--- config.mk ---
export PLATFORM = asap7
export DESIGN_NAME = avst_word_assembler
export DESIGN_NICKNAME = d
export VERILOG_FILES = /design/src/rtl/avst_pkg.sv /design/src/rtl/avst_out_reg.sv /design/src/rtl/avst_word_assembler.sv
export SDC_FILE = /design/constraint.sdc
export NUM_CORES = 1
export LEC_CHECK = 0
export ABC_AREA = 1
export BUFFER_PORTS_ARGS = -buffer_cell BUFx2_ASAP7_75t_R
export CORE_UTILIZATION = 30
export CORNER = WC
export CTS_CLUSTER_DIAMETER = 50
export DETAILED_ROUTE_END_ITERATION = 8
export SLEW_MARGIN = 15
export SYNTH_ARGS = -nofsm -noshare
export SYNTH_HDL_FRONTEND = slang
export SYNTH_SLANG_ARGS = --single-unit
--- constraint.sdc ---
# times in ps, capacitances in fF
create_clock -name clk -period 1430 [get_ports clk]
set_clock_uncertainty 20 [all_clocks]
set_input_delay 286 -clock clk [delete_from_list [all_inputs] [get_ports clk]]
set_output_delay 286 -clock clk [all_outputs]
set_load 5 [all_outputs]
--- src/rtl/avst_pkg.sv ---
// Shared definitions for the byte-serial Avalon-ST blocks (summing adder and
// its downstream word assembler).
package avst_pkg;

  localparam int AVST_BYTE_W = 8;
  localparam int SUM_BYTES   = 4;

  typedef enum logic {
    COLLECT,
    DISCARD
  } avst_state_e;

endpackage

--- src/rtl/avst_out_reg.sv ---
// Single-entry valid/ready holding register. A load on the same edge as a
// drain replaces the word and keeps valid high, giving back-to-back throughput.
module avst_out_reg
  import avst_pkg::*;
#(
  parameter int WIDTH = 8 * SUM_BYTES
) (
  input  logic             clk,
  input  logic             reset,
  input  logic             load,
  input  logic [WIDTH-1:0] load_data,
  output logic [WIDTH-1:0] data,
  output logic             valid,
  input  logic             ready
);

  // NOTE: sequential state uses non-blocking assignments so every register
  // samples pre-edge values regardless of process evaluation order.
  always_ff @(posedge clk or posedge reset) begin
    if (reset) begin
      data  <= '0;
      valid <= 1'b0;
    end else if (load) begin
      data  <= load_data;
      valid <= 1'b1;
    end else if (valid && ready) begin
      valid <= 1'b0;
    end
  end

endmodule

--- src/rtl/avst_word_assembler.sv ---
// Reassembles MSB-first Avalon-ST byte packets into words, drops packets of
// the wrong length, and keeps good/error packet counters.
module avst_word_assembler
  import avst_pkg::*;
#(
  parameter int BYTES = SUM_BYTES,
  parameter int CNT_W = 16,
  parameter int ERR_W = 8
) (
  input  logic                       clk,
  input  logic                       reset,
  input  logic [AVST_BYTE_W-1:0]     data_in,
  input  logic                       end_in,
  input  logic                       valid_in,
  output logic                       ready_in,
  output logic [AVST_BYTE_W*BYTES-1:0] word_out,
  output logic                       word_valid,
  input  logic                       word_ready,
  output logic                       len_err,
  output logic [CNT_W-1:0]           good_count,
  output logic [ERR_W-1:0]           err_count
);

  localparam int WORD_W = AVST_BYTE_W * BYTES;
  localparam int IDX_W  = (BYTES > 1) ? $clog2(BYTES) : 1;
  localparam logic [IDX_W-1:0] LAST_IDX = IDX_W'(BYTES - 1);

  avst_state_e       state, state_d;
  logic [IDX_W-1:0]  idx, idx_d;
  logic [WORD_W-1:0] shreg, shreg_d, shifted;
  logic              accept, load, bad_end;

  // A discarded packet never produces a word, so it must not be held off by
  // a stalled output register.
  assign ready_in = (state == DISCARD) || !(word_valid && !word_ready);
  assign accept   = valid_in && ready_in;
  assign shifted  = (shreg << AVST_BYTE_W) | WORD_W'(data_in);

  // NOTE: every output of this block gets a default first, so no path can
  // leave a signal unassigned and infer a latch.
  always_comb begin
    state_d = state;
    idx_d   = idx;
    shreg_d = shreg;
    load    = 1'b0;
    bad_end = 1'b0;
    if (accept) begin
      unique case (state)
        COLLECT: begin
          if (end_in) begin
            idx_d   = '0;
            shreg_d = '0;
            if (idx == LAST_IDX) load    = 1'b1;
            else                 bad_end = 1'b1;
          end else if (idx == LAST_IDX) begin
            state_d = DISCARD;
            idx_d   = '0;
            shreg_d = '0;
          end else begin
            idx_d   = idx + IDX_W'(1);
            shreg_d = shifted;
          end
        end
        DISCARD: begin
          if (end_in) begin
            state_d = COLLECT;
            bad_end = 1'b1;
          end
        end
        default: state_d = COLLECT;
      endcase
    end
  end

  always_ff @(posedge clk or posedge reset) begin
    if (reset) begin
      state      <= COLLECT;
      idx        <= '0;
      shreg      <= '0;
      len_err    <= 1'b0;
      good_count <= '0;
      err_count  <= '0;
    end else begin
      state   <= state_d;
      idx     <= idx_d;
      shreg   <= shreg_d;
      len_err <= bad_end;
      if (load) good_count <= good_count + CNT_W'(1);
      if (bad_end && (err_count != '1)) err_count <= err_count + ERR_W'(1);
    end
  end

  avst_out_reg #(
    .WIDTH(WORD_W)
  ) u_out_reg (
    .clk      (clk),
    .reset    (reset),
    .load     (load),
    .load_data(shifted),
    .data     (word_out),
    .valid    (word_valid),
    .ready    (word_ready)
  );

endmodule

**Word-level counts from Yosys, hierarchy flattened**

Index checks and enable logic that the tools add are counted.

- Add/subtract/negate cells: 3
- Equality and inequality tests: 2
- Muxes and demuxes: 18
- Bitwise operators: 2
- Reduce and logical (&&, ||, !) cells: 9

Operators by type and width:

| cell | number |
|---|---|
| $mux 24 | 2 |
| $or 32x8->32 | 1 |
| $add 16x1->16 const B | 1 |
| $mux 1 | 12 |
| $add 8x1->8 const B | 1 |
| $ne 8x8->1 const B | 1 |
| $logic_and 1x1->1 | 4 |
| $mux 2 | 2 |
| $pmux 1 s2 | 2 |
| $add 2x1->2 const B | 1 |
| $eq 2x2->1 const B | 1 |
| $logic_not 1->1 | 2 |
| $reduce_and 2->1 | 1 |
| $reduce_bool 2->1 | 1 |
| $logic_or 1x1->1 | 1 |
| $not 1->1 | 1 |

- Bits in registers: 85
- Input bits: 13
- Word-level logic and storage cells: 42

**Logic depth before layout (Yosys ltp)**

Gate-level depths: netlist of run 1.

- Depth in word-level cells: 7
- Gate-level depth with buffers: 8
- Mapped depth without buffers: 7

**Modules after synthesis**

A second synthesis of run 1 with hierarchy kept.

- Cells, all modules: 449
- Area total of the unflattened synthesis: 66.193 um2

Modules (own cells, without submodules):

| module | times used | cells an instance | area an instance (um2) | seq. area each (um2) |
|---|---|---|---|---|
| avst_word_assembler | 1 | 308 | 44.148 | 19.712 |
| avst_out_reg | 1 | 141 | 22.045 | 12.510 |

**Least setup slack after synthesis of run 1**

No wires, ideal clock.

- Path type: input to output
- From: in word_ready
- To: out ready_in
- Data arrival time: 354.2 ps
- Required time: 1124.0 ps
- Slack: 769.8 ps
- Stages on the path: 2
- Cell sequence: NOR2x1 NAND2x1

- Word-level cells in the longest chain between the ends: 4

Ends and longest elaborated chain:

| item | RTL line | text |
|---|---|---|
| start, declared | avst_word_assembler.sv:18 | `input logic word_ready,` |
| $logic_not 1->1 | avst_word_assembler.sv:35 | `assign ready_in = (state == DISCARD) \|\| !(word_valid && !word_ready);` |
| $logic_and 1x1->1 | avst_word_assembler.sv:35 |  |
| $logic_not 1->1 | avst_word_assembler.sv:35 |  |
| $logic_or 1x1->1 | avst_word_assembler.sv:35 |  |
| end, declared | avst_word_assembler.sv:15 | `output logic ready_in,` |

No other way between the ends.

**Worst setup path in the final report of run 1**

- From: in word_ready
- To: reg good_count[10]

- Word-level cells in the longest chain between the ends: 6

Ends and longest elaborated chain:

| item | RTL line | text |
|---|---|---|
| $logic_not 1->1 | avst_word_assembler.sv:35 |  |
| $logic_and 1x1->1 | avst_word_assembler.sv:35 |  |
| $logic_not 1->1 | avst_word_assembler.sv:35 |  |
| $logic_or 1x1->1 | avst_word_assembler.sv:35 |  |
| $logic_and 1x1->1 | avst_word_assembler.sv:36 | `assign accept = valid_in && ready_in;` |
| $mux 1 | avst_word_assembler.sv:47 | `if (accept) begin` |
| end signal, assigned | avst_word_assembler.sv:88 | `if (load) good_count <= good_count + CNT_W'(1);` |
| end, declared | avst_word_assembler.sv:20 | `output logic [CNT_W-1:0] good_count,` |

No other way between the ends.
A chain may end at the register's enable or synchronous reset.

==> results.yml, run 1 <==
worst_setup_path:
  max_stage_delay_ps: 103
  crit_fanout: 69
  arrival_ps: 765
  path_cells: "BUFx2 > NOR2x1 > AOI21x1 > INVx3 > NOR2x2 > BUFx5 > NAND2x1 > XOR2x2"
  crit_path_end_kind: "flip-flop"
  critPathSlowestCell: "BUFx5"
  startpoint_type: "input pin"
  critPathBufInv: 3
  required_ps: 1475
  crit_family: "buffers and inverters"
  worstSetupPathType: "input pin to flip-flop"
clock_tree:
  post-cts-setup-buffers: 0
  ctsHoldBuffers: 0
  cts-root-buf: "BUFx4"
  cts_made_buffers: 9
  cts.sinks: 85
  clk_path_buf_depth: 2
  cts_tree: "built"
  clkTransAtPathRegs_ps: 37
  cts_max_level: 3
  clock_latency_ps: 94
  postCtsResizedCells: 0
route:
  wirelength_um: 1160
  viasPerCell: 5.67
  drtPass1Iterations: 4
  wire_per_inst_um: 1.60
  ant_nets: 0
  drt_iter0_drc: 148
  drc: 0
  vias: 4115
placement:
  gp_congestion: 0.522
  numPortBuffers: 71
  placed_area_sq_um: 74.8
  post-place-cells: 710
  hpwl_um: 854
grt:
  grt_pass1_vias: 3914
  grt_pass1_wl_um: 1920
  grt_max_degree: 70
  track_usage_pct: 5.23
  grt_overflow: 0
power_and_ir_drop:
  ir_drop_mv: 0.620
  powerDensity_mw_per_mm2: 2970
  p_total_uw: 227
  p_leak_nw: 714
timing:
  fmax_ghz: 1.39
  fin_crit_ps: 721
  period_share_pct: 50.4
  rsz0062_at_grt: "no"
  finalSetupViolCount: 0
  drv_slew: 0
  slew_headroom_pct: 8.51
  final_hold_viol_count: 0
  worst_pin_slew_ps: 293
  setup-tns-final_ps: 0
synth:
  synth_comb_area_leader: "simple AND/OR/NAND/NOR gates"
  syn_area_sq_um: 64.9
  avgSynthCellArea_sq_um: 0.140
  synth-compound-area-share_pct: 14.9
  synth_simple_gate_area_share_pct: 21.9
  synth_seq_area_share_pct: 49.6
  synthArstFlopShare_pct: 100
  synth_warnings: 1
  ys_ff_latch: 85
  postSynthCellCount: 463
  ys_types: 25
  synth_flop_cell: "DFFASRHQNx1"
  synth_xor_area_share_pct: 3.21
  synth_adder_area_share_pct: 0
cells_and_area:
  design_area_sq_um: 76.6
  antenna_cells: 0
  stdcell_count: 726
  drive_above_1_share_pct: 24.1
  nets: 626
  syn_to_final_growth_pct: 18.0
die:
  start_util_pct: 30.4
  die_width_um: 16.7
  rows: 54
  ios: 72
  die-area_sq_um: 279
  die_h_um: 16.7
  core_sq_um: 213
outcome:
  status: "finished, final reports clean"
flow_run:
  cap_violations: 0
hold_path:
  holdCritPathClass: "flip-flop to flip-flop"
-- power by group --
part           switching (mW)  internal, mW  total (mW)
Clock                  0.0184        0.0165      0.0349
Sequential             0.0162        0.0721      0.0885
Combinational          0.0627        0.0408       0.104
Total                  0.0973         0.129       0.227
-- cell usage after synthesis, types with 5 or more instances --
cell type,n,area share [%]
AND2x2,28,3.8
AO21x1,59,7.9
AOI21x1,9,1.6
BUFx2,5,0.56
BUFx3,7,0.94
DFFASRHQNx1,85,50
INVx1,91,6.1
NAND2x1,32,4.3
NOR2x1,81,11
NOR3x1,7,1.7
OA211x2,8,1.4
OAI21x1,15,2.7
XOR2x2,12,3.0
-- through the flow --
stage | hold slack (ps) | setup slack (ps) | utilization, %
floorplan | 70.7 | 730 | -
global placement | 75.2 | 645 | 35.1
detailed placement | 78.6 | 639 | 35.1
CTS | 78.1 | 711 | 35.9
global route | 83.9 | 704 | 35.9
finish | 76.3 | 709 | 35.9
-- layout make-up --
| cell class | count | area, sq um |
|---|---|---|
| Fill cell | 1064 | 137 |
| Tie cell | 85 | 3.72 |
| Multi-Input combinational cell | 263 | 26.0 |
| Clock inverter | 2 | 0.175 |
| Timing Repair Buffer | 74 | 5.44 |
| Sequential cell | 85 | 32.2 |
| Tap cell | 108 | 3.15 |
| Clock buffer | 14 | 1.62 |
| Inverter | 95 | 4.29 |
-- path summary, 6_finish.rpt --
path | from | to | slack (ps) | cells after the start
setup / recovery | word_ready | good_count[10] | 709 | 8
hold / removal | good_count[1] | good_count[1] | 76 | 1
setup reg to reg | idx[1] | good_count[9] | 790 | 7
hold reg to reg | good_count[1] | good_count[1] | 76 | 1
max in group asynchronous | reset | shreg[14] | 966 | 3
min in group asynchronous | reset | good_count[15] | 210 | 2
-- state kept, by name, indices dropped and copies added (netlist names) --
register         flops
good_count          16
shreg               24
u_out_reg.valid      1
idx                  2
state                1
err_count            8
u_out_reg.data      32
len_err              1
-- cell usage in the layout, fill, tap and decap left out --
cell type	instances
NAND3x1	2
AO21x1	59
OAI21x1	15
NAND2x2	2
OA21x2	2
BUFx5	1
INVx2	2
NAND2x1	32
AOI22x1	4
XNOR2x2	1
INVx3	3
AOI21x1	9
INVx4	1
BUFx2	75
AND2x2	28
DFFASRHQNx1	85
TIEHIx1	85
INVx5	1
BUFx10	1
BUFx8	2
NOR2x1	81
NOR3x1	7
INVx1	90
OA211x2	8
NOR2x2	1
XOR2x2	12
BUFx4	9
-- cell families (layout without fill, tap and decap cells) --
logic type,after synthesis,count (layout)
compound gates,97,97
buf+inv,114,185
flops,85,85
simple gates,153,153
xor+xnor,13,13
other cells,1,85
-- metal layers --
metal / track usage, % / vias to the layer above / wire length, um
M4: 1.56 / 44 / 77
M1: - / 1610 / -
M3: 10.0 / 174 / 565
M7: 0 / - / 0
M2: 12.3 / 2287 / 487
M5: 1.76 / 0 / 31
M6: 0 / 0 / 0
-- worst register-to-register path, stage by stage (launching register included) --
cell,delay [ps]
DFFASRHQNx1,145
NOR2x1,70
NAND3x1,44
NOR2x2,58
BUFx5,88
NAND2x1,140
INVx1,27
NOR2x1,19
Note: power is estimated with default switching activity, not from simulation.
==> inputs of run 2 (changes only) <==
==> constraint.sdc (replaced) <==
# times in ps, capacitances in fF
create_clock -name clk -period 580 [get_ports clk]
set_clock_uncertainty 20 [all_clocks]
set_input_delay 116 -clock clk [delete_from_list [all_inputs] [get_ports clk]]
set_output_delay 116 -clock clk [all_outputs]
set_load 5 [all_outputs]
==> results.yml, run 2 (synthesis gave the netlist of run 1 again) <==
cells_and_area:
  antenna_cells: 0
  final_common_cell: "INVx1"
  largestRegisters: "u_out_reg.data (32), shreg (24), good_count (16)"
  design_area_sq_um: 77.4
  fin_util_pct: 36.3
  drive_above_1_share_pct: 24.8
  top_register: "u_out_reg.data"
  stdcell_count: 732
  nets: 632
  largest_register_ffs: 32
  layout_common_cells: "INVx1 (90), DFFASRHQNx1 (85), TIEHIx1 (85)"
  syn_to_final_growth_pct: 19.2
grt:
  grt_max_degree: 46
  grt_pass1_vias: 4037
  grt_overflow: 0
  grt_pass1_wl_um: 1960
  track_usage_pct: 5.45
clock_tree:
  ctsHoldBuffers: 0
  cts_made_buffers: 9
  postCtsResizedCells: 0
  post-cts-setup-buffers: 0
  cts-root-buf: "BUFx4"
  clk_path_buf_depth: 2
  cts_max_level: 3
  clkTransAtPathRegs_ps: 43
  cts_tree: "built"
  clock_latency_ps: 98
  cts.sinks: 85
placement:
  post-place-cells: 716
  pre_cts_ws_ps: 54.7
  placed_area_sq_um: 75.4
  numPortBuffers: 71
  hpwl_um: 897
  gp_congestion: 0.518
route:
  wl_m3_um: 587
  drt_iter0_drc: 79
  viasPerCell: 5.66
  drc: 0
  drtPass1Iterations: 2
  wl_m4_um: 80
  wirelength_m2_um: 499
  wirelength_um: 1210
  vias: 4142
  wire_per_inst_um: 1.65
  ant_nets: 0
timing:
  drv_slew: 0
  rsz0062_at_grt: "no"
  period_share_pct: 85.2
  fin_crit_ps: 494
  setup-tns-final_ps: 0
  layout_setup_ws_ps: 85.6
  worst_pin_slew_ps: 170
  final_hold_viol_count: 0
  slew_headroom_pct: 46.9
  fmax_ghz: 2.02
  finalSetupViolCount: 0
worst_setup_path:
  path_cells: "NOR2x1 > AOI21x1 > INVx3 > NOR2x2 > BUFx6f > AO21x1"
  worstSetupPathType: "flip-flop to flip-flop"
  required_ps: 630
  crit_path_end_kind: "flip-flop"
  arrival_ps: 544
  max_stage_delay_ps: 100
  critPathSlowestCell: "DFFASRHQNx1"
  crit_fanout: 31
  startpoint_type: "flip-flop"
outcome:
  status: "finished, final reports clean"
power_and_ir_drop:
  ir_drop_mv: 1.52
  p_leak_nw: 730
  powerDensity_mw_per_mm2: 7280
die:
  ios: 72
  rows: 54
  die_h_um: 16.7
  core_sq_um: 213
  die_width_um: 16.7
  start_util_pct: 30.4
  die-area_sq_um: 279
flow_run:
  cap_violations: 0
hold_path:
  holdCritPathClass: "input pin to flip-flop"
[run 2: changes by cell type in the layout (fill, tap and decap cells not counted)]
cell          before  now
BUFx6f             0    3
INVx5              1    3
BUFx10             1    0
BUFx2             75   76
BUFx3              0    1
BUFx5              1    0
CKINVDCx5p33       0    1
INVx3              3    2
INVx4              1    2
[run 2: area by class of cell]
class	instances	area [sq um]
fill	1056	136
sequential	85	32.2
multi-input combinational	263	26.0
timing repair buffer	80	6.07
inverter	95	4.29
tie	85	3.72
tap	108	3.15
clock buffer	11	1.27
clock inverter	5	0.714
[run 2: layer usage]
metal / global-route usage [%] / up-vias / share of wire (%)
M4: 1.83 / 42 / 6.6
M6: 0 / 0 / 0
M5: 1.91 / 0 / 3.0
M1: - / 1622 / -
M3: 10.5 / 167 / 49
M2: 12.5 / 2311 / 41
M7: 0 / - / 0
[run 2: where the power goes]
group          switching, mW  total, mW  internal, mW
Combinational          0.161      0.265         0.103
Clock                 0.0506     0.0860        0.0354
Sequential            0.0348      0.213         0.178
Total                  0.246      0.563         0.316
[run 2: through the flow]
step,hold WS (ps),power [mW]
global route,17.4,0.588
detailed placement,75.0,0.484
CTS,22.1,0.570
floorplan,70.7,0.433
global placement,74.6,0.480
finish,24.7,0.563
[run 2: critical path, delay by kind of cell (launching register included)]
kind,cells,cell delay [ps]
flip-flops,1,100
AND/OR/NAND/NOR,2,113
AO/OA/AOI/OAI,2,113
buffers and inverters,2,107
[run 2: path summary, 6_finish.rpt]
check | from | slack (ps) | cells past startpoint | to
setup / recovery | u_out_reg.valid | 86 | 6 | u_out_reg.data[13]
setup reg to reg | u_out_reg.valid | 86 | 6 | u_out_reg.data[13]
min in group asynchronous | reset | 26 | 2 | u_out_reg.valid
hold reg to reg | good_count[1] | 73 | 1 | good_count[1]
hold / removal | data_in[6] | 25 | 2 | u_out_reg.data[6]
max in group asynchronous | reset | 372 | 3 | u_out_reg.data[28]
==> inputs of run 3 (changes only) <==
--- a/config.mk
+++ b/config.mk
@@ -9,6 +9,7 @@
 export BUFFER_PORTS_ARGS = -buffer_cell BUFx2_ASAP7_75t_R
 export CORE_UTILIZATION = 30
 export CORNER = WC
+export CTS_BUF_LIST = BUFx4_ASAP7_75t_R
 export CTS_CLUSTER_DIAMETER = 50
 export DETAILED_ROUTE_END_ITERATION = 8
 export SLEW_MARGIN = 15
==> constraint.sdc (replaced) <==
# times in ps, capacitances in fF
create_clock -name clk -period 525 [get_ports clk]
set_clock_uncertainty 20 [all_clocks]
set_input_delay 105 -clock clk [delete_from_list [all_inputs] [get_ports clk]]
set_output_delay 105 -clock clk [all_outputs]
set_load 5 [all_outputs]
==> results.yml, run 3 (synthesis gave the netlist of run 1 again) <==
outcome:
  status: "finished, final reports clean"
timing:
  drv_slew: 0
  finalSetupViolCount: 0
  worst_pin_slew_ps: 198
  period_share_pct: 89.0
  rsz0062_at_grt: "no"
  fmax_ghz: 2.14
  setup-tns-final_ps: 0
  fin_crit_ps: 467
  slew_headroom_pct: 38.2
  final_hold_viol_count: 0
clock_tree:
  postCtsResizedCells: 0
  clkTransAtPathRegs_ps: 44
  cts_made_buffers: 9
  clk_path_buf_depth: 2
  cts_tree: "built"
  clock_latency_ps: 97
  cts_max_level: 3
  ctsHoldBuffers: 0
  cts.sinks: 85
  cts-root-buf: "BUFx4"
  post-cts-setup-buffers: 0
die:
  rows: 54
  ios: 72
  start_util_pct: 30.4
  die-area_sq_um: 279
  die_h_um: 16.7
  core_sq_um: 213
  die_width_um: 16.7
power_and_ir_drop:
  switching_share_pct: 44.5
  powerDensity_mw_per_mm2: 7930
  p_int_uw: 341
  p_leak_nw: 736
  pwr-share-seq_pct: 38.2
  combinationalPowerShare_pct: 47.3
  p_clk_share_pct: 14.6
  ir_drop_mv: 1.57
  p_switching_uw: 274
cells_and_area:
  design_area_sq_um: 77.8
  antenna_cells: 0
  syn_to_final_growth_pct: 19.8
  multi_input_area_sq_um: 26.0
  largest_register_ffs: 32
  drive_above_1_share_pct: 25.2
  nets: 635
  final_common_cell: "INVx1"
  fill_cells: 1094
  register_area_sq_um: 32.2
  largestRegisters: "u_out_reg.data (32), shreg (24), good_count (16)"
  layout_common_cells: "INVx1 (90), DFFASRHQNx1 (85), TIEHIx1 (85)"
  top_register: "u_out_reg.data"
grt:
  use_m4_pct: 1.44
  grt_overflow: 0
  grt_max_degree: 55
  grt_pass1_wl_um: 1990
  grt_pass1_vias: 3982
  track_usage_pct: 5.50
  grt_most_used_layer: "M2"
  grtUsagem3_pct: 10.8
  grtUsagem2_pct: 12.6
route:
  wirelength_um: 1210
  ant_nets: 0
  drt_iter0_drc: 74
  drc: 0
  vias: 4189
  drtPass1Iterations: 3
  wire_per_inst_um: 1.65
  viasPerCell: 5.70
placement:
  placed_area_sq_um: 75.7
  hpwl_um: 908
  numPortBuffers: 71
  gp_congestion: 0.510
worst_setup_path:
  arrival_ps: 517
  rr_startpoint: "state"
  required_ps: 574
  startpoint: "state"
  crit_fanout: 24
  startpoint_type: "flip-flop"
  crit_path_end_kind: "flip-flop"
  worstSetupPathType: "flip-flop to flip-flop"
hold_path:
  hp-start: "data_in[6]"
  holdCritPathClass: "input pin to flip-flop"
flow_run:
  cap_violations: 0
-- run 3: critical path, stage by stage (launching register included) --
cell	delay (ps)
DFFASRHQNx1	141
AOI21x1	47
BUFx2	57
NAND2x2	31
BUFx3	67
AND2x2	47
AO21x1	23
-- run 3: final timing paths --
path	endpoint	slack [ps]	cells past startpoint
min in group asynchronous	good_count[13]	28	2
setup reg to reg	shreg[23]	58	6
hold reg to reg	u_out_reg.data[31]	75	2
hold / removal	u_out_reg.data[6]	15	2
max in group asynchronous	u_out_reg.data[23]	297	3
setup / recovery	shreg[23]	58	6
-- run 3: per-stage QoR --
step	setup WS [ps]	hold WS (ps)	cells	power [mW]	util [%]
after floorplan	5.81	70.7	547	0.478	-
after global placement	58.7	74.9	719	0.531	35.5
after detailed placement	51.9	76.9	719	0.534	35.5
after CTS	58.0	11.6	735	0.624	36.4
after global routing	40.2	6.61	735	0.645	36.4
final	57.6	14.6	735	0.617	36.4
-- run 3: area by class of cell --
| cell class | instances | share of cell area, % |
|---|---|---|
| Tie cell | 85 | 4.78 |
| Tap cell | 108 | 4.05 |
| Sequential cell | 85 | 41.4 |
| Clock inverter | 7 | 1.44 |
| Clock buffer | 9 | 1.18 |
| Timing Repair Buffer | 83 | 8.18 |
| Inverter | 95 | 5.51 |
| Multi-Input combinational cell | 263 | 33.4 |
-- run 3: power by group through the flow --
stage / Sequential, mW / Clock (mW) / Combinational (mW)
after floorplan: 0.233 / 0 / 0.245
after global placement: 0.239 / 0 / 0.292
after detailed placement: 0.240 / 0 / 0.294
after CTS: 0.236 / 0.0927 / 0.295
after global routing: 0.239 / 0.0980 / 0.308
final: 0.235 / 0.0898 / 0.292
-- run 3: metal layers --
layer,vias to the layer above,wire [um]
M1,1628,-
M2,2370,514
M3,146,588
M4,45,64
M5,0,42
M6,0,0
M7,-,0
